[src/rtl/wb_arb_pkg.sv]
// Shared types and helpers for the Wishbone pipelined round-robin arbiter.
package wb_arb_pkg;

    typedef enum logic {
        IDLE    = 1'b0,
        GRANTED = 1'b1
    } arb_state_t;

    // Watchdog limit used when the top level does not override TIMEOUT_CYCLES.
    localparam int DEF_TIMEOUT_CYCLES = 255;

    // Widest request vector the round-robin search supports.
    localparam int RR_MAX = 8;

    // Returns the first requester found searching upward from last+1
    // (modulo n), or -1 when no request is pending.
    function automatic int rr_next(input logic [RR_MAX-1:0] req, input int last, input int n);
        int pick;
        int idx;
        pick = -1;
        for (int i = 1; i <= RR_MAX; i++) begin
            idx = last + i;
            if (idx >= n) idx = idx - n;
            if ((pick < 0) && (i <= n) && req[idx[2:0]]) pick = idx;
        end
        return pick;
    endfunction

endpackage

[src/rtl/wb_p_arbiter_rr_picker.sv]
// Combinational round-robin priority encoder: request vector plus last
// grant in, next owner index plus valid out.
module rr_picker
    import wb_arb_pkg::*;
#(
    parameter int N     = 2,
    parameter int IDX_W = 1
) (
    input  logic [N-1:0]     i_req,
    input  logic [IDX_W-1:0] i_last,
    output logic [IDX_W-1:0] o_idx,
    output logic             o_valid
);

    logic [RR_MAX-1:0] w_req;
    int                w_res;

    // Widen the request vector and run the shared search.
    always_comb begin
        w_req   = RR_MAX'(i_req);
        w_res   = rr_next(w_req, int'(i_last), N);
        o_valid = (w_res >= 0);
        o_idx   = IDX_W'(w_res);
    end

endmodule

[src/rtl/wb_p_arbiter.sv]
// Round-robin arbiter sharing one Wishbone B4 pipelined slave port between
// NUM_MASTERS masters. The bus is owned per cyc assertion; outstanding
// requests are counted so responses only reach the owner.
// Optional response watchdog: define WB_ARB_TIMEOUT_EN.
//
// state   | meaning
// --------+-----------------------------------------------------------
// IDLE    | no owner; slave side quiet; pick next requester
// GRANTED | r_grant owns the slave port until it drops its cyc
module wb_p_arbiter
    import wb_arb_pkg::*;
#(
    parameter int NUM_MASTERS     = 2,
    parameter int DATA_WIDTH      = 32,
    parameter int ADDR_WIDTH      = 32,
    parameter int GRANULARITY     = 8,
    parameter int MAX_OUTSTANDING = 4,
    parameter int TIMEOUT_CYCLES  = DEF_TIMEOUT_CYCLES
) (
    input  logic                                              clk_i,
    input  logic                                              rst_i,
    input  logic [NUM_MASTERS*ADDR_WIDTH-1:0]                 m_adr_i,
    input  logic [NUM_MASTERS*DATA_WIDTH-1:0]                 m_dat_i,
    input  logic [NUM_MASTERS-1:0]                            m_we_i,
    input  logic [NUM_MASTERS*(DATA_WIDTH/GRANULARITY)-1:0]   m_sel_i,
    input  logic [NUM_MASTERS-1:0]                            m_stb_i,
    input  logic [NUM_MASTERS-1:0]                            m_cyc_i,
    output logic [DATA_WIDTH-1:0]                             m_dat_o,
    output logic [NUM_MASTERS-1:0]                            m_ack_o,
    output logic [NUM_MASTERS-1:0]                            m_err_o,
    output logic [NUM_MASTERS-1:0]                            m_stall_o,
    output logic [ADDR_WIDTH-1:0]                             s_adr_o,
    output logic [DATA_WIDTH-1:0]                             s_dat_o,
    output logic                                              s_we_o,
    output logic [DATA_WIDTH/GRANULARITY-1:0]                 s_sel_o,
    output logic                                              s_stb_o,
    output logic                                              s_cyc_o,
    input  logic [DATA_WIDTH-1:0]                             s_dat_i,
    input  logic                                              s_ack_i,
    input  logic                                              s_err_i,
    input  logic                                              s_stall_i
);

    localparam int SEL_W = DATA_WIDTH / GRANULARITY;
    localparam int IDX_W = (NUM_MASTERS > 1) ? $clog2(NUM_MASTERS) : 1;
    localparam int CNT_W = $clog2(MAX_OUTSTANDING + 1);
    localparam logic [IDX_W-1:0] LAST_RST = IDX_W'(NUM_MASTERS - 1);
    localparam logic [CNT_W-1:0] CNT_MAX  = CNT_W'(MAX_OUTSTANDING);

    arb_state_t       r_state;
    arb_state_t       w_state_nxt;
    logic [IDX_W-1:0] r_grant;
    logic [IDX_W-1:0] w_grant_nxt;
    logic [IDX_W-1:0] r_last_grant;
    logic [IDX_W-1:0] w_last_grant_nxt;
    logic [CNT_W-1:0] r_outstanding;
    logic [CNT_W-1:0] w_outstanding_nxt;

    logic [IDX_W-1:0] w_pick_idx;
    logic             w_pick_valid;
    logic             w_owner_cyc;
    logic             w_limit;
    logic             w_inc;
    logic             w_dec;
    logic             w_timeout;

    rr_picker #(
        .N     (NUM_MASTERS),
        .IDX_W (IDX_W)
    ) u_rr_picker (
        .i_req   (m_cyc_i),
        .i_last  (r_last_grant),
        .o_idx   (w_pick_idx),
        .o_valid (w_pick_valid)
    );

    assign w_owner_cyc = (r_state == GRANTED) && m_cyc_i[r_grant];
    assign w_limit     = (r_outstanding == CNT_MAX);
    assign w_inc       = s_stb_o & ~s_stall_i;
    assign w_dec       = s_ack_i | s_err_i;

    // Request fields always follow the current grant index; s_cyc_o/s_stb_o qualify them.
    assign s_adr_o = m_adr_i[int'(r_grant)*ADDR_WIDTH +: ADDR_WIDTH];
    assign s_dat_o = m_dat_i[int'(r_grant)*DATA_WIDTH +: DATA_WIDTH];
    assign s_sel_o = m_sel_i[int'(r_grant)*SEL_W +: SEL_W];
    assign s_we_o  = m_we_i[r_grant];
    assign m_dat_o = s_dat_i;

`ifdef WB_ARB_TIMEOUT_EN
    localparam int WD_W = $clog2(TIMEOUT_CYCLES + 1);
    localparam logic [WD_W-1:0] WD_RELOAD = WD_W'(TIMEOUT_CYCLES - 1);

    logic [WD_W-1:0] r_wd_cnt;
    logic            w_wd_run;

    assign w_wd_run  = (r_outstanding != '0) && !w_dec;
    assign w_timeout = w_owner_cyc && w_wd_run && (r_wd_cnt == '0);

    // Watchdog down-counter: reloads while nothing is pending or the slave answers.
    always_ff @(posedge clk_i or posedge rst_i) begin
        if (rst_i) begin
            r_wd_cnt <= WD_RELOAD;
        end else if (!w_wd_run || w_timeout) begin
            r_wd_cnt <= WD_RELOAD;
        end else begin
            r_wd_cnt <= r_wd_cnt - 1'b1;
        end
    end
`else
    assign w_timeout = 1'b0;
`endif

    // State, grant and outstanding-count registers.
    always_ff @(posedge clk_i or posedge rst_i) begin
        if (rst_i) begin
            r_state       <= IDLE;
            r_grant       <= '0;
            r_last_grant  <= LAST_RST;
            r_outstanding <= '0;
        end else begin
            r_state       <= w_state_nxt;
            r_grant       <= w_grant_nxt;
            r_last_grant  <= w_last_grant_nxt;
            r_outstanding <= w_outstanding_nxt;
        end
    end

    // Next-state: arbitrate in IDLE, release when the owner drops cyc.
    always_comb begin
        w_state_nxt      = r_state;
        w_grant_nxt      = r_grant;
        w_last_grant_nxt = r_last_grant;
        case (r_state)
            IDLE: begin
                if (w_pick_valid) begin
                    w_state_nxt = GRANTED;
                    w_grant_nxt = w_pick_idx;
                end
            end
            GRANTED: begin
                if (!m_cyc_i[r_grant]) begin
                    w_state_nxt      = IDLE;
                    w_last_grant_nxt = r_grant;
                end
            end
            default: w_state_nxt = IDLE;
        endcase
    end

    // Outstanding count: cleared on release or watchdog abort, saturates at 0.
    always_comb begin
        w_outstanding_nxt = r_outstanding;
        if (!w_owner_cyc || w_timeout) begin
            w_outstanding_nxt = '0;
        end else if (w_inc && !w_dec) begin
            w_outstanding_nxt = r_outstanding + 1'b1;
        end else if (!w_inc && w_dec && (r_outstanding != '0)) begin
            w_outstanding_nxt = r_outstanding - 1'b1;
        end
    end

    // Slave-side qualifiers and per-master responses; non-owners always see stall.
    always_comb begin
        m_ack_o   = '0;
        m_err_o   = '0;
        m_stall_o = '1;
        s_cyc_o   = 1'b0;
        s_stb_o   = 1'b0;
        if (r_state == GRANTED) begin
            s_cyc_o            = m_cyc_i[r_grant] & ~w_timeout;
            s_stb_o            = m_cyc_i[r_grant] & m_stb_i[r_grant] & ~w_limit & ~w_timeout;
            m_stall_o[r_grant] = s_stall_i | w_limit | w_timeout;
            m_ack_o[r_grant]   = s_ack_i;
            m_err_o[r_grant]   = s_err_i | w_timeout;
        end
    end

endmodule

[config.mk]
export PLATFORM = ihp-sg13g2
export DESIGN_NAME = wb_p_arbiter
export DESIGN_NICKNAME = d
export VERILOG_FILES = /design/src/rtl/wb_arb_pkg.sv /design/src/rtl/wb_p_arbiter_rr_picker.sv /design/src/rtl/wb_p_arbiter.sv
export SDC_FILE = /design/constraint.sdc
export NUM_CORES = 1
export LEC_CHECK = 0
export ABC_AREA = 1
export BUFFER_PORTS_ARGS = -buffer_cell sg13g2_buf_2
export CORE_MARGIN = 20
export CORE_UTILIZATION = 29
export CTS_CLUSTER_DIAMETER = 120
export CTS_CLUSTER_SIZE = 4
export DETAILED_ROUTE_END_ITERATION = 12
export GPL_TIMING_DRIVEN = 1
export PLACE_DENSITY = 0.84
export REMOVE_ABC_BUFFERS = 1
export SLEW_MARGIN = 20
export SYNTH_ARGS = -nofsm -noshare
export SYNTH_HDL_FRONTEND = slang
export SYNTH_SLANG_ARGS = --single-unit
[constraint.sdc]
create_clock -name clk_i -period 1.1 [get_ports clk_i]
set_input_delay 0.055 -clock clk_i [delete_from_list [all_inputs] [get_ports clk_i]]
set_output_delay 0.055 -clock clk_i [all_outputs]
set_load 0.005 [all_outputs]
[ihp-sg13g2_excerpts/config.mk]
# From ihp-sg13g2/config.mk (excerpt)
# The design's config.mk overrides what is set with ?=.
export DONT_USE_CELLS += \
sg13g2_lgcp_1 \
sg13g2_sighold \
sg13g2_slgcp_1 \
sg13g2_dfrbp_2
export IO_PLACER_V ?= Metal2
export IO_PLACER_H ?= Metal3
export CORE_MARGIN ?= 17.5
export PLACE_DENSITY ?= 0.65
export MIN_ROUTING_LAYER    ?= Metal2
export MAX_ROUTING_LAYER    ?= Metal5
[ihp-sg13g2_excerpts/tech.lef]
# From ihp-sg13g2/lef/sg13g2_tech.lef (excerpt)
LAYER Metal1
  TYPE ROUTING ;
  DIRECTION HORIZONTAL ;
  PITCH 0.42 ;
  WIDTH 0.16 ;
END Metal1
LAYER Metal2
  TYPE ROUTING ;
  DIRECTION VERTICAL ;
  PITCH 0.48 ;
  WIDTH 0.20 ;
END Metal2
LAYER Metal3
  TYPE ROUTING ;
  DIRECTION HORIZONTAL ;
  PITCH 0.42 ;
  WIDTH 0.20 ;
END Metal3
LAYER Metal4
  TYPE ROUTING ;
  DIRECTION VERTICAL ;
  PITCH 0.48 ;
  WIDTH 0.20 ;
END Metal4
LAYER Metal5
  TYPE ROUTING ;
  DIRECTION HORIZONTAL ;
  PITCH 0.42 ;
  WIDTH 0.20 ;
END Metal5
# From ihp-sg13g2/lef/sg13g2_stdcell.lef (excerpt)
SITE CoreSite
  CLASS CORE ;
  SIZE 0.48 BY 3.78 ;
END CoreSite
[ihp-sg13g2_excerpts/setRC.tcl]
# From ihp-sg13g2/setRC.tcl (excerpt)
# Resistance in kohm and capacitance in pF, per um of wire. Final timing uses extracted values instead.
set_layer_rc -layer Metal2 -resistance 2.53519E-03 -capacitance 1.69121E-04
set_layer_rc -layer Metal3 -resistance 1.54329E-03 -capacitance 1.82832E-04
set_layer_rc -layer Metal4 -resistance 6.31424E-04 -capacitance 1.66454E-04
set_layer_rc -layer Metal5 -resistance 6.84051E-04 -capacitance 8.57431E-05
set_wire_rc -signal -resistance 2.07259E-03 -capacitance 1.73072E-04
set_wire_rc -clock -resistance 2.48603E-03 -capacitance 1.44812E-04
[ihp-sg13g2_excerpts/cells.lib]
/* An excerpt, not the whole library; the values are those that the flow read. It holds, for a
   selection of cell families, the type with the most total area after synthesis of the first run.
   It also covers part of the worst setup path after synthesis of the first run. Delay tables are
   given for some arcs of that path, cut to the rows and columns near its slews and loads. Further
   tables are examples, with their first few index points only. Everything else is left out. */
/* ihp-sg13g2/lib/sg13g2_stdcell_typ_1p20V_25C.lib */
library (sg13g2_stdcell_typ_1p20V_25C) {
  delay_model : table_lookup;
  capacitive_load_unit (1,pf);
  leakage_power_unit : "1pW";
  time_unit : "1ns";
  voltage_unit : "1V";
  nom_temperature : 25;
  nom_voltage : 1.2;
  operating_conditions (sg13g2_stdcell_typ_1p20V_25C) {
    process : 1;
    temperature : 25;
    voltage : 1.2;
  }
  power_lut_template (POWER_7x7ds1) {
    variable_1 : input_transition_time;
    variable_2 : total_output_net_capacitance;
  }
  lu_table_template (TIMING_DELAY_7x7ds1) {
    variable_1 : input_net_transition;
    variable_2 : total_output_net_capacitance;
  }
  power_lut_template (passive_POWER_7x1ds1) {
    variable_1 : input_transition_time;
  }
  cell (sg13g2_buf_1) {
    area : 7.2576;
    cell_leakage_power : 110.317;
    pin (X) {
      direction : "output";
      function : "A";
    }
    pin (A) {
      direction : "input";
      capacitance : 0.00226339;
    }
  }
  cell (sg13g2_buf_8) {
    area : 23.5872;
    pin (X) {
      direction : "output";
      function : "A";
      timing () {
        related_pin : "A";
        timing_sense : positive_unate;
        timing_type : combinational;
        cell_rise (TIMING_DELAY_7x7ds1) {
          index_1 ("0.0186, 0.0966");
          index_2 ("0.001, 0.1872, 0.312");
          values ( \
            "0.0558704, 0.128711, 0.172578", \
            "0.0936785, 0.167695, 0.211413" \
          );
        }
      }
    }
    pin (A) {
      direction : "input";
      capacitance : 0.00856578;
    }
  }
  cell (sg13g2_dfrbpq_1) {
    area : 48.9888;
    cell_leakage_power : 510.516;
    pin (Q) {
      direction : "output";
      function : "IQ";
      timing () {
        related_pin : "CLK";
        timing_sense : non_unate;
        timing_type : rising_edge;
        cell_rise (TIMING_DELAY_7x7ds1) {
          index_1 ("0.0186, 0.0966");
          index_2 ("0.001, 0.0234");
          values ( \
            "0.156312, 0.221556", \
            "0.193883, 0.259702" \
          );
        }
      }
    }
    pin (CLK) {
      direction : "input";
      capacitance : 0.00276968;
      internal_power () {
        rise_power (passive_POWER_7x1ds1) {
          index_1 ("0.0186, 0.0966, 0.174");
          values ( \
            "0.0110468, 0.0106605, 0.0106869" \
          );
        }
      }
    }
    pin (D) {
      direction : "input";
      capacitance : 0.00141962;
    }
    pin (RESET_B) {
      direction : "input";
      capacitance : 0.00508666;
    }
    ff (IQ,IQN) {
      clear : "RESET_B'";
      clocked_on : "CLK";
      next_state : "D";
    }
  }
  cell (sg13g2_mux2_1) {
    area : 18.144;
    cell_leakage_power : 246.339;
    pin (X) {
      direction : "output";
      function : "(!S*A0)+(S*A1)";
      internal_power () {
        related_pin : "S";
        rise_power (POWER_7x7ds1) {
          index_1 ("0.0186, 0.0966, 0.174");
          index_2 ("0.001, 0.0234");
          values ( \
            "0.00907677, 0.00945737", \
            "0.00898543, 0.00934673", \
            "0.00895423, 0.00924473" \
          );
        }
      }
    }
    pin (A0) {
      direction : "input";
      capacitance : 0.00278055;
    }
    pin (A1) {
      direction : "input";
      capacitance : 0.00288461;
    }
    pin (S) {
      direction : "input";
      capacitance : 0.00505031;
    }
  }
  cell (sg13g2_nand2_1) {
    area : 7.2576;
    pin (Y) {
      direction : "output";
      function : "!(A*B)";
      timing () {
        related_pin : "A";
        timing_sense : negative_unate;
        timing_type : combinational;
        cell_fall (TIMING_DELAY_7x7ds1) {
          index_1 ("0.0186, 0.0966, 0.174");
          index_2 ("0.001, 0.0234, 0.039");
          values ( \
            "0.0301493, 0.124142, 0.187883", \
            "0.0529312, 0.165599, 0.230177", \
            "0.0657727, 0.201198, 0.27019" \
          );
        }
      }
    }
    pin (A) {
      direction : "input";
      capacitance : 0.00288593;
    }
    pin (B) {
      direction : "input";
      capacitance : 0.00297812;
    }
  }
  cell (sg13g2_nand2_2) {
    area : 10.8864;
    pin (Y) {
      direction : "output";
      function : "!(A*B)";
      timing () {
        related_pin : "A";
        timing_sense : negative_unate;
        timing_type : combinational;
        cell_fall (TIMING_DELAY_7x7ds1) {
          index_1 ("0.0186, 0.0966");
          index_2 ("0.001, 0.0468");
          values ( \
            "0.027759, 0.128487", \
            "0.0486642, 0.169885" \
          );
        }
      }
    }
    pin (A) {
      direction : "input";
      capacitance : 0.00559162;
    }
    pin (B) {
      direction : "input";
      capacitance : 0.00571313;
    }
  }
  cell (sg13g2_nor2b_1) {
    area : 9.072;
    pin (Y) {
      direction : "output";
      function : "!(A+!B_N)";
      timing () {
        related_pin : "B_N";
        timing_sense : positive_unate;
        timing_type : combinational;
        cell_rise (TIMING_DELAY_7x7ds1) {
          index_1 ("0.0186, 0.0966");
          index_2 ("0.001, 0.0234");
          values ( \
            "0.0718906, 0.203199", \
            "0.105429, 0.236985" \
          );
        }
      }
    }
    pin (A) {
      direction : "input";
      capacitance : 0.00292348;
    }
    pin (B_N) {
      direction : "input";
      capacitance : 0.00226593;
    }
  }
}
## Use of the excerpt's cells after synthesis of the first run

Instances and area:

| cell type | number | area of all instances (µm²) |
|---|---|---|
| mux2_1 | 69 | 1,251.9 |
| dfrbpq_1 | 6 | 293.9 |
| buf_1 | 39 | 283.0 |
| nand2_1 | 15 | 108.9 |
| nand2_2 | 3 | 32.7 |
| buf_8 | 1 | 23.6 |
| nor2b_1 | 1 | 9.1 |
| other types (11) | 39 | 328.4 |
| total | 173 | 2,331.5 |

## Worst setup path after synthesis of the first run, arc by arc

Ideal clock, no wire load.

| start of the path | value |
|---|---|
| path kind | register to register |
| launch clock arrival | 0.0000 ns |

Arcs:

| cell type | pins | edges | input slew (ns) | fanout | load capacitance (pF) | arc delay (ns) | output arrival (ns) |
|---|---|---|---|---|---|---|---|
| dfrbpq_1 | CLK -> Q | rise -> rise | 0.0000 | 1 | 0.0087 | 0.1698 | 0.1698 |
| buf_8 | A -> X | rise -> rise | 0.0467 | 10 | 0.0448 | 0.0867 | 0.2565 |
| nand2_1 | A -> Y | rise -> fall | 0.0366 | 1 | 0.0055 | 0.0551 | 0.3115 |
| nand2_2 | B -> Y | fall -> rise | 0.0463 | 3 | 0.0117 | 0.0501 | 0.3616 |
| nand2_2 | A -> Y | rise -> fall | 0.0418 | 2 | 0.0087 | 0.0519 | 0.4135 |
| nor2_2 | A -> Y | fall -> rise | 0.0469 | 4 | 0.0138 | 0.0874 | 0.5009 |
| nand3_1 | A -> Y | rise -> fall | 0.0778 | 3 | 0.0108 | 0.1267 | 0.6276 |
| nand3_1 | B -> Y | fall -> rise | 0.1184 | 6 | 0.0189 | 0.1293 | 0.7569 |
| nand2_1 | B -> Y | rise -> fall | 0.1070 | 1 | 0.0028 | 0.0705 | 0.8273 |
| nand2_1 | A -> Y | fall -> rise | 0.0389 | 1 | 0.0023 | 0.0322 | 0.8596 |
| nor2b_1 | B_N -> Y | rise -> rise | 0.0251 | 1 | 0.0014 | 0.0771 | 0.9366 |

| end of the path | value |
|---|---|
| arrival time | 0.9366 ns |
| required time | 0.9796 ns |
| path slack | 0.0429 ns |

==> run_summary.xml, run 1 <==
<?xml version="1.0" encoding="UTF-8"?>
<metrics>
  <group name="routing">
    <metric name="viasPerCell" unit="">5.01</metric>
    <metric name="drt_pass1_iterations" unit="">4</metric>
    <metric name="route.vias.total" unit="">1940</metric>
    <metric name="metal4_wirelength" unit="µm">106</metric>
    <metric name="detail_route.drc_violations" unit="">0</metric>
    <metric name="drtAntennaViolNets" unit="">0</metric>
    <metric name="drt-wirelength-per-cell" unit="µm">35.7</metric>
    <metric name="wl_metal2" unit="µm">6760</metric>
    <metric name="wirelength" unit="µm">13800</metric>
    <metric name="drt_first_iter_violations" unit="">152</metric>
    <metric name="metal3RoutedLength" unit="µm">6520</metric>
  </group>
  <group name="clock_network">
    <metric name="cts_hold_buffers" unit="">0</metric>
    <metric name="tritoncts" unit="">done</metric>
    <metric name="clk_buf_depth" unit="">2</metric>
    <metric name="clkSlewWorstSetupHoldPaths" unit="ns">0.03</metric>
    <metric name="number_of_sinks_driven_by_the_clock_tree" unit="">6</metric>
    <metric name="cts_root_buf" unit="">sg13g2_buf_4</metric>
    <metric name="clock_tree.htree_level_count" unit="">1</metric>
    <metric name="numCtsBuffers" unit="">3</metric>
    <metric name="insertion_delay_of_the_later_clocked_pin_in_the_worst_skew_pair" unit="ns">0.16</metric>
  </group>
  <group name="finish">
    <metric name="final_layout_size_suffix_gt1_frac" unit="">0.654</metric>
    <metric name="insertedDiodeCount" unit="">0</metric>
    <metric name="fin_cells" unit="">387</metric>
    <metric name="nets" unit="">568</metric>
    <metric name="area_delta_synth_final" unit="%">88.9</metric>
  </group>
  <group name="critical_path">
    <metric name="r2r.worst_path.cells" unit="">10</metric>
    <metric name="worst-r2r-setup-slack" unit="ns">-0.01</metric>
    <metric name="path_cells" unit="">nand2_2 &gt; nand2_2 &gt; nand2_2 &gt; nor2_2 &gt; nand3_1 &gt; nand3_1 &gt; buf_4 &gt; nand2_2 &gt; nand2_1 &gt; nor2b_1</metric>
    <metric name="critPathArrivalTime" unit="ns">1.16</metric>
    <metric name="worst_path_largest_cell_delay" unit="ns">0.25</metric>
    <metric name="critical_path_buf_inv_count" unit="">1</metric>
    <metric name="timing.rr.start" unit="">r_grant</metric>
    <metric name="start_kind" unit="">register</metric>
    <metric name="critPathMaxFanout" unit="">6</metric>
    <metric name="timing.critical_path.from" unit="">r_grant</metric>
    <metric name="critPathCapture" unit="">r_outstanding[2]</metric>
    <metric name="path_depth" unit="">10</metric>
    <metric name="crit_top_cell" unit="">sg13g2_nand2_2</metric>
    <metric name="cp_required" unit="ns">1.14</metric>
    <metric name="timing.critical_path.slowest_stage_cell" unit="">sg13g2_dfrbpq_2</metric>
    <metric name="timing.critical_path.to_type" unit="">register</metric>
    <metric name="critical_path.top_delay_family" unit="">simple AND/OR/NAND/NOR gates</metric>
    <metric name="reg2reg_to" unit="">r_outstanding[2]</metric>
    <metric name="worstSetupPathType" unit="">reg2reg</metric>
  </group>
  <group name="timing">
    <metric name="timing.final.setup_violations" unit="">1</metric>
    <metric name="tightest_slew" unit="ns">0.174</metric>
    <metric name="max_clock_freq" unit="GHz">0.897</metric>
    <metric name="final-max-slew-violation-count" unit="">0</metric>
    <metric name="setup_tns" unit="ns">-0.0149</metric>
    <metric name="hold_viol_final" unit="">0</metric>
    <metric name="number_of_max_fanout_violations_in_the_final_report" unit="">0</metric>
    <metric name="worst_slew_margin_rel" unit="">0.930</metric>
    <metric name="period_needed" unit="ns">1.11</metric>
    <metric name="clock-skew-final" unit="ns">0.000719</metric>
    <metric name="setup_repair_after_global_routing_missed_its_margin" unit="">true</metric>
    <metric name="final.period_utilization" unit="">1.01</metric>
    <metric name="final.setup.worst_slack" unit="ns">-0.0149</metric>
  </group>
  <group name="place">
    <metric name="placement.io_buffers" unit="">223</metric>
    <metric name="dp_hpwl" unit="µm">12600</metric>
    <metric name="gp_congestion" unit="">0.745</metric>
    <metric name="number_of_instances_in_the_placed_design" unit="">380</metric>
  </group>
  <group name="power">
    <metric name="internal_cell_power" unit="mW">2.12</metric>
    <metric name="p_per_area" unit="nW/µm²">750</metric>
    <metric name="static-leakage-power" unit="nW">247</metric>
    <metric name="p_seq_frac" unit="">0.161</metric>
    <metric name="netSwitchingFraction" unit="">0.358</metric>
    <metric name="net-switching-power" unit="mW">1.18</metric>
    <metric name="pwr-share-comb" unit="">0.792</metric>
    <metric name="ir_worst_vdd" unit="mV">9.21</metric>
    <metric name="pwr-share-clk" unit="">0.047</metric>
  </group>
  <group name="yosys">
    <metric name="yosysMostFrequentCell" unit="">sg13g2_mux2_1</metric>
    <metric name="syn_inst" unit="">173</metric>
    <metric name="ys_types" unit="">18</metric>
    <metric name="yosys.area.top_type_share" unit="">0.537</metric>
    <metric name="cell_accounting_for_the_most_synthesized_area" unit="">sg13g2_mux2_1</metric>
    <metric name="mean_post_synth_cell_area" unit="µm²">13.5</metric>
    <metric name="synthXorXnorAreaFrac" unit="">0.00623</metric>
    <metric name="synth.area.mux_share" unit="">0.537</metric>
    <metric name="netlist_area_before_placement" unit="µm²">2330</metric>
    <metric name="synth_seq_area_share" unit="">0.126</metric>
    <metric name="most_frequently_used_flop_master_after_synthesis" unit="">sg13g2_dfrbpq_1</metric>
    <metric name="synthSimpleGateAreaFrac" unit="">0.131</metric>
    <metric name="synth-warning-count" unit="">1</metric>
    <metric name="yosys_register_bits" unit="">6</metric>
    <metric name="main_combinational_cell_family_by_area_after_synthesis" unit="">multiplexers</metric>
    <metric name="synthesized_area_fraction_occupied_by_ao_oa_aoi_and_oai_cells" unit="">0.0350</metric>
    <metric name="synth_common_cells" unit="">sg13g2_mux2_1, sg13g2_buf_1, sg13g2_nand2_1</metric>
    <metric name="ys_top_cells_by_area" unit="">sg13g2_mux2_1, sg13g2_dfrbpq_1, sg13g2_buf_1</metric>
  </group>
  <group name="global_routing">
    <metric name="wire_length_of_the_first_global_routing_pass" unit="µm">18600</metric>
    <metric name="grt_use_total" unit="">0.106</metric>
    <metric name="number_of_antenna_violations_at_the_first_check_in_global_routing" unit="">0</metric>
    <metric name="global_route.overflow_total" unit="">0</metric>
    <metric name="first_global_vias" unit="">1969</metric>
    <metric name="grt_start_max_net_pins" unit="">9</metric>
  </group>
  <group name="floorplan">
    <metric name="floorplan.initialDensity" unit="">0.300</metric>
    <metric name="die_height" unit="µm">130</metric>
    <metric name="die-area" unit="µm²">16800</metric>
    <metric name="core.rowCount" unit="">23</metric>
    <metric name="tap-cell-count" unit="">0</metric>
    <metric name="core_area" unit="µm²">7760</metric>
    <metric name="die_width" unit="µm">130</metric>
    <metric name="boundaryPins" unit="">288</metric>
  </group>
  <group name="flow_run">
    <metric name="cap_violations" unit="">0</metric>
  </group>
  <group name="status">
    <metric name="violations" unit="">setup timing</metric>
    <metric name="outcome" unit="">finished, violations left</metric>
  </group>
  <group name="hold_path">
    <metric name="hold_class" unit="">in2reg</metric>
  </group>
</metrics>
sequential cells by signal (all words and copies together) (netlist names):
register       cells
r_grant            1
r_last_grant       1
r_outstanding      3
r_state            1
cell type report:
| type | count | area [µm²] |
|---|---|---|
| fill | 449 | 3360 |
| clock buffer | 3 | 43.5 |
| multi-input combinational | 115 | 1680 |
| inverter | 12 | 78.0 |
| sequential | 6 | 296 |
| timing repair buffer | 251 | 2310 |
through the flow:
stage               setup slack, ns  power, mW   util  instance area [µm²]  hold WS (ns)
global placement           0.000336       2.87  0.544                 4220         0.110
finish                      -0.0149       3.30  0.567                 4400        0.0840
detailed placement          -0.0813       2.94  0.544                 4220         0.110
floorplan                     -1.13       1.96      -                 2020         0.110
CTS                       -0.000991       3.18  0.558                 4330        0.0765
global route                -0.0961       3.51  0.567                 4400        0.0810
routing by layer:
| metal | track usage | share of wire |
|---|---|---|
| Metal4 | 0.00111 | 0.0077 |
| Metal5 | 0.0136 | 0.033 |
| Metal2 | 0.235 | 0.49 |
| Metal3 | 0.180 | 0.47 |
power groups by stage:
| stage | Clock, mW | Sequential [mW] | Combinational, mW |
|---|---|---|---|
| detailed placement | 0 | 0.526 | 2.41 |
| global route | 0.172 | 0.543 | 2.79 |
| floorplan | 0 | 0.686 | 1.27 |
| global placement | 0 | 0.522 | 2.35 |
| CTS | 0.158 | 0.531 | 2.49 |
| finish | 0.156 | 0.531 | 2.62 |
cell families (layout without fill, tap and decap cells):
group	Yosys count	count (layout)
AOI/OAI and AO/OA	9	9
xor gates and xnor gates	1	1
buffers and inverters	52	266
DFF	6	6
muxes	69	69
and+or+nand+nor	36	36
worst min path at each step:
stage	start	end	cells past startpoint
after floorplan	s_dat_i[0]	m_dat_o[0]	0
after detailed placement	s_dat_i[1]	m_dat_o[1]	0
after global routing	m_cyc_i[0]	r_last_grant	2
after global placement	s_dat_i[1]	m_dat_o[1]	0
final	m_cyc_i[0]	r_last_grant	2
after CTS	m_cyc_i[0]	r_last_grant	2
what timing repair did:
action,4_1_cts,5_1_grt
setup buffers,2,2
pin swaps,4,5
setup endpoints to repair,55,54
gates resized for setup,17,12
cell usage in the layout, fill, tap and decap left out, drive strengths merged:
master / n
buf: 254
mux2: 69
nand2: 18
inv: 12
nor2: 7
dfrbpq: 6
o21ai: 5
a21oi: 4
nand3: 4
nand4: 3
nor3: 2
xor2: 1
or2: 1
nor2b: 1
Note: power is estimated with default switching activity, not from simulation.
==> run 2, diff against run 1 <==
--- a/config.mk
+++ b/config.mk
@@ -13,6 +13,7 @@
 export CTS_CLUSTER_SIZE = 4
 export DETAILED_ROUTE_END_ITERATION = 12
 export GPL_TIMING_DRIVEN = 1
+export MAX_ROUTING_LAYER = Metal4
 export PLACE_DENSITY = 0.84
 export REMOVE_ABC_BUFFERS = 1
 export SLEW_MARGIN = 20
==> run_summary.xml, run 2 (synthesized netlist as in run 1, its figures left out) <==
<?xml version="1.0" encoding="UTF-8"?>
<metrics>
  <group name="finish">
    <metric name="insertedDiodeCount" unit="">0</metric>
    <metric name="fin_area" unit="µm²">4400</metric>
    <metric name="nets" unit="">568</metric>
    <metric name="final_layout_size_suffix_gt1_frac" unit="">0.654</metric>
    <metric name="filler_cell_count" unit="">449</metric>
    <metric name="layout.cells.most_common_list" unit="">sg13g2_buf_2, sg13g2_mux2_1, sg13g2_buf_1</metric>
    <metric name="final_common_cell" unit="">sg13g2_buf_2</metric>
    <metric name="multiInputGateArea" unit="µm²">1680</metric>
    <metric name="max_ffs_per_register" unit="">3</metric>
    <metric name="area_delta_synth_final" unit="%">88.9</metric>
    <metric name="registers.top_by_ff_count" unit="">r_outstanding</metric>
    <metric name="sequential_cell_area" unit="µm²">296</metric>
  </group>
  <group name="routing">
    <metric name="wirelength" unit="µm">13900</metric>
    <metric name="route.vias.total" unit="">1960</metric>
    <metric name="metal4_wirelength" unit="µm">119</metric>
    <metric name="drtAntennaViolNets" unit="">0</metric>
    <metric name="drt_first_iter_violations" unit="">192</metric>
    <metric name="viasPerCell" unit="">5.06</metric>
    <metric name="detail_route.drc_violations" unit="">0</metric>
    <metric name="metal3RoutedLength" unit="µm">7010</metric>
    <metric name="wl_metal2" unit="µm">6790</metric>
    <metric name="drt_pass1_iterations" unit="">4</metric>
    <metric name="drt-wirelength-per-cell" unit="µm">36.0</metric>
  </group>
  <group name="place">
    <metric name="detailed_place.area" unit="µm²">4220</metric>
    <metric name="dp_hpwl" unit="µm">12600</metric>
    <metric name="gp_congestion" unit="">0.950</metric>
    <metric name="placement.io_buffers" unit="">223</metric>
    <metric name="preCtsSetupSlack" unit="ns">-0.0813</metric>
  </group>
  <group name="power">
    <metric name="ir_worst_vdd" unit="mV">9.22</metric>
    <metric name="static-leakage-power" unit="nW">247</metric>
    <metric name="p_per_area" unit="nW/µm²">750</metric>
  </group>
  <group name="clock_network">
    <metric name="numCtsBuffers" unit="">3</metric>
    <metric name="cts_root_buf" unit="">sg13g2_buf_4</metric>
    <metric name="clock_tree.htree_level_count" unit="">1</metric>
    <metric name="tritoncts" unit="">done</metric>
    <metric name="clk_buf_depth" unit="">2</metric>
    <metric name="clkSlewWorstSetupHoldPaths" unit="ns">0.03</metric>
    <metric name="number_of_sinks_driven_by_the_clock_tree" unit="">6</metric>
    <metric name="insertion_delay_of_the_later_clocked_pin_in_the_worst_skew_pair" unit="ns">0.16</metric>
  </group>
  <group name="floorplan">
    <metric name="die_height" unit="µm">130</metric>
    <metric name="die_width" unit="µm">130</metric>
    <metric name="core_area" unit="µm²">7760</metric>
    <metric name="floorplan.initialDensity" unit="">0.300</metric>
    <metric name="boundaryPins" unit="">288</metric>
    <metric name="die-area" unit="µm²">16800</metric>
    <metric name="tap-cell-count" unit="">0</metric>
    <metric name="core.rowCount" unit="">23</metric>
  </group>
  <group name="timing">
    <metric name="period_needed" unit="ns">1.11</metric>
    <metric name="final.period_utilization" unit="">1.01</metric>
    <metric name="hold_viol_final" unit="">0</metric>
    <metric name="number_of_max_fanout_violations_in_the_final_report" unit="">0</metric>
    <metric name="setup_repair_after_global_routing_missed_its_margin" unit="">true</metric>
    <metric name="final.setup.worst_slack" unit="ns">-0.0140</metric>
    <metric name="worst_slew_margin_rel" unit="">0.931</metric>
    <metric name="final-max-slew-violation-count" unit="">0</metric>
    <metric name="max_clock_freq" unit="GHz">0.898</metric>
    <metric name="setup_tns" unit="ns">-0.0140</metric>
    <metric name="timing.final.setup_violations" unit="">1</metric>
    <metric name="hold_ws" unit="ns">0.0867</metric>
    <metric name="tightest_slew" unit="ns">0.173</metric>
    <metric name="clock-skew-final" unit="ns">0.00147</metric>
  </group>
  <group name="critical_path">
    <metric name="timing.critical_path.to_type" unit="">register</metric>
    <metric name="worstSetupPathType" unit="">reg2reg</metric>
    <metric name="critPathMaxFanout" unit="">6</metric>
    <metric name="critPathArrivalTime" unit="ns">1.15</metric>
    <metric name="cp_required" unit="ns">1.14</metric>
    <metric name="start_kind" unit="">register</metric>
  </group>
  <group name="status">
    <metric name="violations" unit="">setup timing</metric>
    <metric name="outcome" unit="">finished, violations left</metric>
  </group>
  <group name="global_routing">
    <metric name="wire_length_of_the_first_global_routing_pass" unit="µm">18800</metric>
    <metric name="grt_use_total" unit="">0.149</metric>
    <metric name="first_global_vias" unit="">1945</metric>
    <metric name="global_route.overflow_total" unit="">0</metric>
    <metric name="number_of_antenna_violations_at_the_first_check_in_global_routing" unit="">0</metric>
    <metric name="grt_start_max_net_pins" unit="">9</metric>
  </group>
  <group name="flow_run">
    <metric name="cap_violations" unit="">0</metric>
  </group>
  <group name="hold_path">
    <metric name="hold_class" unit="">in2reg</metric>
  </group>
</metrics>
## run 2: worst max-delay path: stages, from the launching register on
cell             delay, ns
sg13g2_dfrbpq_2       0.25
sg13g2_nand2_2        0.06
sg13g2_nand2_2        0.05
sg13g2_nand2_2        0.05
sg13g2_nor2_2         0.11
sg13g2_nand3_1        0.13
sg13g2_nand3_1        0.07
sg13g2_buf_4          0.11
sg13g2_nand2_2        0.05
sg13g2_nand2_1        0.03
sg13g2_nor2b_1        0.08
## run 2: where the power goes
part | internal [mW] | switching (mW)
sequential | 0.447 | 0.0852
clock | 0.0993 | 0.0532
combinational | 1.58 | 1.04
total | 2.12 | 1.18
## run 2: area by class of cell
cell class,instances,area share
repair buffers,251,0.524
flip-flops and latches,6,0.0672
inverters,12,0.0177
multi-input cells,115,0.381
clock buffers,3,0.00989
## run 2: timing repair
item / in CTS / in global routing
hold buffers: 0 / 0
setup buffers: 2 / 2
setup endpoints to repair: 55 / 54
pin swaps: 4 / 5
hold endpoints to repair: 0 / 0
gates resized for setup: 17 / 12
## run 2: worst paths after layout
check | slack (ns) | from | cells after the start | to
max in group asynchronous | 0.84 | rst_i | 2 | r_outstanding[2]
min reg2reg | 0.31 | r_last_grant | 2 | r_last_grant
max reg2reg | -0.01 | r_grant | 10 | r_outstanding[2]
min | 0.09 | m_cyc_i[0] | 2 | r_last_grant
min in group asynchronous | 0.23 | rst_i | 2 | r_grant
max | -0.01 | r_grant | 10 | r_outstanding[2]
## run 2: per-layer routing
| layer | up-vias | global-route usage | share of wire |
|---|---|---|---|
| Metal4 | 0 | 0.000834 | 0.0085 |
| Metal1 | 998 | - | - |
| Metal5 | - | - | 0 |
| Metal3 | 24 | 0.193 | 0.50 |
| Metal2 | 938 | 0.239 | 0.49 |
## run 2: per-stage QoR
stage,util,instances,power (mW)
2_1_floorplan,-,133,1.96
3_3_place_gp,0.544,380,2.87
3_5_place_dp,0.544,380,2.94
4_1_cts,0.558,385,3.18
5_1_grt,0.567,387,3.51
6_report,0.567,387,3.30
==> run 3, diff against run 2 <==
--- a/config.mk
+++ b/config.mk
@@ -5,7 +5,6 @@
 export SDC_FILE = /design/constraint.sdc
 export NUM_CORES = 1
 export LEC_CHECK = 0
-export ABC_AREA = 1
 export BUFFER_PORTS_ARGS = -buffer_cell sg13g2_buf_2
 export CORE_MARGIN = 20
 export CORE_UTILIZATION = 29
@@ -14,7 +13,7 @@
 export DETAILED_ROUTE_END_ITERATION = 12
 export GPL_TIMING_DRIVEN = 1
 export MAX_ROUTING_LAYER = Metal4
-export PLACE_DENSITY = 0.84
+export PLACE_DENSITY = 0.83
 export REMOVE_ABC_BUFFERS = 1
 export SLEW_MARGIN = 20
 export SYNTH_ARGS = -nofsm -noshare
==> run_summary.xml, run 3 <==
<?xml version="1.0" encoding="UTF-8"?>
<metrics>
  <group name="routing">
    <metric name="wirelength" unit="µm">13900</metric>
    <metric name="detail_route.drc_violations" unit="">0</metric>
    <metric name="drt-wirelength-per-cell" unit="µm">37.3</metric>
    <metric name="drtAntennaViolNets" unit="">0</metric>
    <metric name="drt_pass1_iterations" unit="">4</metric>
    <metric name="drt_first_iter_violations" unit="">105</metric>
    <metric name="metal4_wirelength" unit="µm">169</metric>
    <metric name="metal3RoutedLength" unit="µm">6630</metric>
    <metric name="wl_metal2" unit="µm">7050</metric>
    <metric name="route.vias.total" unit="">1905</metric>
    <metric name="viasPerCell" unit="">5.13</metric>
  </group>
  <group name="yosys">
    <metric name="cell_accounting_for_the_most_synthesized_area" unit="">sg13g2_mux2_1</metric>
    <metric name="mean_post_synth_cell_area" unit="µm²">13.9</metric>
    <metric name="most_frequently_used_flop_master_after_synthesis" unit="">sg13g2_dfrbpq_1</metric>
    <metric name="ys_types" unit="">22</metric>
    <metric name="yosys_register_bits" unit="">6</metric>
    <metric name="synth-warning-count" unit="">1</metric>
    <metric name="netlist_area_before_placement" unit="µm²">2380</metric>
    <metric name="ys_top_cells_by_area" unit="">sg13g2_mux2_1, sg13g2_dfrbpq_1, sg13g2_buf_1</metric>
    <metric name="synth_common_cells" unit="">sg13g2_mux2_1, sg13g2_buf_1, sg13g2_inv_1</metric>
    <metric name="synth_seq_area_share" unit="">0.123</metric>
    <metric name="yosys.area.top_type_share" unit="">0.540</metric>
    <metric name="yosysMostFrequentCell" unit="">sg13g2_mux2_1</metric>
    <metric name="syn_inst" unit="">172</metric>
  </group>
  <group name="global_routing">
    <metric name="wire_length_of_the_first_global_routing_pass" unit="µm">18500</metric>
    <metric name="grt_start_max_net_pins" unit="">9</metric>
    <metric name="global_route.overflow_total" unit="">0</metric>
    <metric name="grt_use_total" unit="">0.146</metric>
    <metric name="number_of_antenna_violations_at_the_first_check_in_global_routing" unit="">0</metric>
    <metric name="first_global_vias" unit="">1898</metric>
  </group>
  <group name="timing">
    <metric name="number_of_max_fanout_violations_in_the_final_report" unit="">0</metric>
    <metric name="worst_slew_margin_rel" unit="">0.912</metric>
    <metric name="final.period_utilization" unit="">0.950</metric>
    <metric name="tightest_slew" unit="ns">0.221</metric>
    <metric name="setup_tns" unit="ns">0</metric>
    <metric name="clock-skew-final" unit="ns">0.000846</metric>
    <metric name="period_needed" unit="ns">1.04</metric>
    <metric name="final.setup.worst_slack" unit="ns">0.0554</metric>
    <metric name="setup_repair_after_global_routing_missed_its_margin" unit="">false</metric>
    <metric name="hold_ws" unit="ns">0.0850</metric>
    <metric name="final-max-slew-violation-count" unit="">0</metric>
    <metric name="max_clock_freq" unit="GHz">0.957</metric>
    <metric name="hold_viol_final" unit="">0</metric>
    <metric name="timing.final.setup_violations" unit="">0</metric>
  </group>
  <group name="floorplan">
    <metric name="floorplan.initialDensity" unit="">0.304</metric>
    <metric name="core_area" unit="µm²">7850</metric>
    <metric name="boundaryPins" unit="">288</metric>
    <metric name="die_width" unit="µm">131</metric>
    <metric name="die-area" unit="µm²">17100</metric>
    <metric name="tap-cell-count" unit="">0</metric>
    <metric name="die_height" unit="µm">131</metric>
    <metric name="core.rowCount" unit="">23</metric>
  </group>
  <group name="finish">
    <metric name="fin_area" unit="µm²">4320</metric>
    <metric name="utilization" unit="">0.550</metric>
    <metric name="fin_cells" unit="">371</metric>
    <metric name="max_ffs_per_register" unit="">3</metric>
    <metric name="multiInputGateArea" unit="µm²">1710</metric>
    <metric name="area_delta_synth_final" unit="%">81.1</metric>
    <metric name="nets" unit="">552</metric>
    <metric name="insertedDiodeCount" unit="">0</metric>
    <metric name="final_layout_size_suffix_gt1_frac" unit="">0.650</metric>
    <metric name="filler_cell_count" unit="">450</metric>
    <metric name="final_common_cell" unit="">sg13g2_buf_2</metric>
    <metric name="layout.cells.most_common_list" unit="">sg13g2_buf_2, sg13g2_mux2_1, sg13g2_inv_1</metric>
    <metric name="registers.top_by_ff_count" unit="">r_outstanding</metric>
    <metric name="sequential_cell_area" unit="µm²">296</metric>
  </group>
  <group name="critical_path">
    <metric name="critPathArrivalTime" unit="ns">0.99</metric>
    <metric name="cp_required" unit="ns">1.04</metric>
    <metric name="path_cells" unit="">buf_4 &gt; buf_4 &gt; buf_4 &gt; mux2_1 &gt; buf_2</metric>
    <metric name="worstSetupPathType" unit="">reg2out</metric>
    <metric name="timing.critical_path.slowest_stage_cell" unit="">sg13g2_dfrbpq_2</metric>
    <metric name="critPathMaxFanout" unit="">8</metric>
    <metric name="start_kind" unit="">register</metric>
    <metric name="critical_path_buf_inv_count" unit="">4</metric>
    <metric name="crit_top_cell" unit="">sg13g2_buf_4</metric>
    <metric name="worst_path_largest_cell_delay" unit="ns">0.22</metric>
    <metric name="critical_path.top_delay_family" unit="">buffers and inverters</metric>
    <metric name="timing.critical_path.to_type" unit="">output pin</metric>
    <metric name="worst-r2r-setup-slack" unit="ns">0.19</metric>
  </group>
  <group name="place">
    <metric name="detailed_place.area" unit="µm²">4200</metric>
    <metric name="preCtsSetupSlack" unit="ns">0.0564</metric>
    <metric name="dp_hpwl" unit="µm">12900</metric>
    <metric name="number_of_instances_in_the_placed_design" unit="">368</metric>
    <metric name="placement.io_buffers" unit="">223</metric>
    <metric name="gp_congestion" unit="">0.857</metric>
  </group>
  <group name="power">
    <metric name="overall_power" unit="mW">2.96</metric>
    <metric name="ir_worst_vdd" unit="mV">6.43</metric>
    <metric name="static-leakage-power" unit="nW">258</metric>
    <metric name="p_per_area" unit="nW/µm²">686</metric>
  </group>
  <group name="clock_network">
    <metric name="clock_tree.htree_level_count" unit="">1</metric>
    <metric name="clk_buf_depth" unit="">2</metric>
    <metric name="cts_root_buf" unit="">sg13g2_buf_4</metric>
    <metric name="tritoncts" unit="">done</metric>
    <metric name="number_of_sinks_driven_by_the_clock_tree" unit="">6</metric>
    <metric name="clkSlewWorstSetupHoldPaths" unit="ns">0.03</metric>
    <metric name="numCtsBuffers" unit="">3</metric>
    <metric name="insertion_delay_of_the_later_clocked_pin_in_the_worst_skew_pair" unit="ns">0.16</metric>
  </group>
  <group name="status">
    <metric name="outcome" unit="">finished clean</metric>
  </group>
  <group name="flow_run">
    <metric name="cap_violations" unit="">0</metric>
  </group>
  <group name="hold_path">
    <metric name="hold_class" unit="">in2reg</metric>
  </group>
</metrics>
## run 3: cell types whose count changed after synthesis, sizes merged, moves of 2 or more
cell | before | now
a21o | 0 | 3
mux2 | 69 | 72
a21oi | 4 | 8
nand2 | 18 | 5
inv | 12 | 10
## run 3: layer usage
layer   global-route usage  share of wire  up-vias
Metal5                   -              0        -
Metal4                   0          0.012        0
Metal3               0.175           0.48       31
Metal2               0.253           0.51      897
Metal1                   -              -      977
## run 3: power breakdown
part / switching, mW / total (mW) / internal, mW
sequential: 0.0343 / 0.398 / 0.363
clock: 0.0580 / 0.158 / 0.0994
combinational: 0.905 / 2.41 / 1.50
## run 3: logic make-up (layout without fill, tap and decap cells)
group                  Yosys count  after routing  share of synthesized area
muxes                           72             72                      0.549
buffers and inverters           51            250                      0.158
DFF                              6              6                      0.123
and+or+nand+nor                 27             27                      0.102
AOI/OAI and AO/OA               16             16                     0.0677
## run 3: worst paths after layout
path | depth (start not counted) | endpoint | startpoint
min in group asynchronous | 2 | r_grant | rst_i
worst min-delay path | 3 | r_state | m_cyc_i[1]
worst max register to register | 4 | r_outstanding[2] | r_grant
max in group asynchronous | 2 | r_outstanding[1] | rst_i
worst max-delay path | 5 | s_adr_o[18] | r_grant
worst min register to register | 2 | r_last_grant | r_last_grant
## run 3: timing repair
| action | in CTS | in global routing |
|---|---|---|
| pin swaps | 0 | 0 |
| endpoints found under the setup margin | 51 | 51 |
| hold buffers | 0 | 0 |
| resized for setup | 12 | 5 |
| cloned | 0 | 0 |
| setup buffers | 0 | 0 |
## run 3: worst register-to-register path: stages (launching register included)
cell	delay (ns)
sg13g2_dfrbpq_2	0.21
sg13g2_mux2_2	0.19
sg13g2_nand4_1	0.15
sg13g2_mux2_1	0.17
sg13g2_and2_1	0.08
## run 3: layout make-up
class                           count  area share
Inverter                           10      0.0126
Timing Repair Buffer              237       0.512
Clock buffer                        3      0.0101
Sequential cell                     6      0.0685
Multi-Input combinational cell    115       0.397
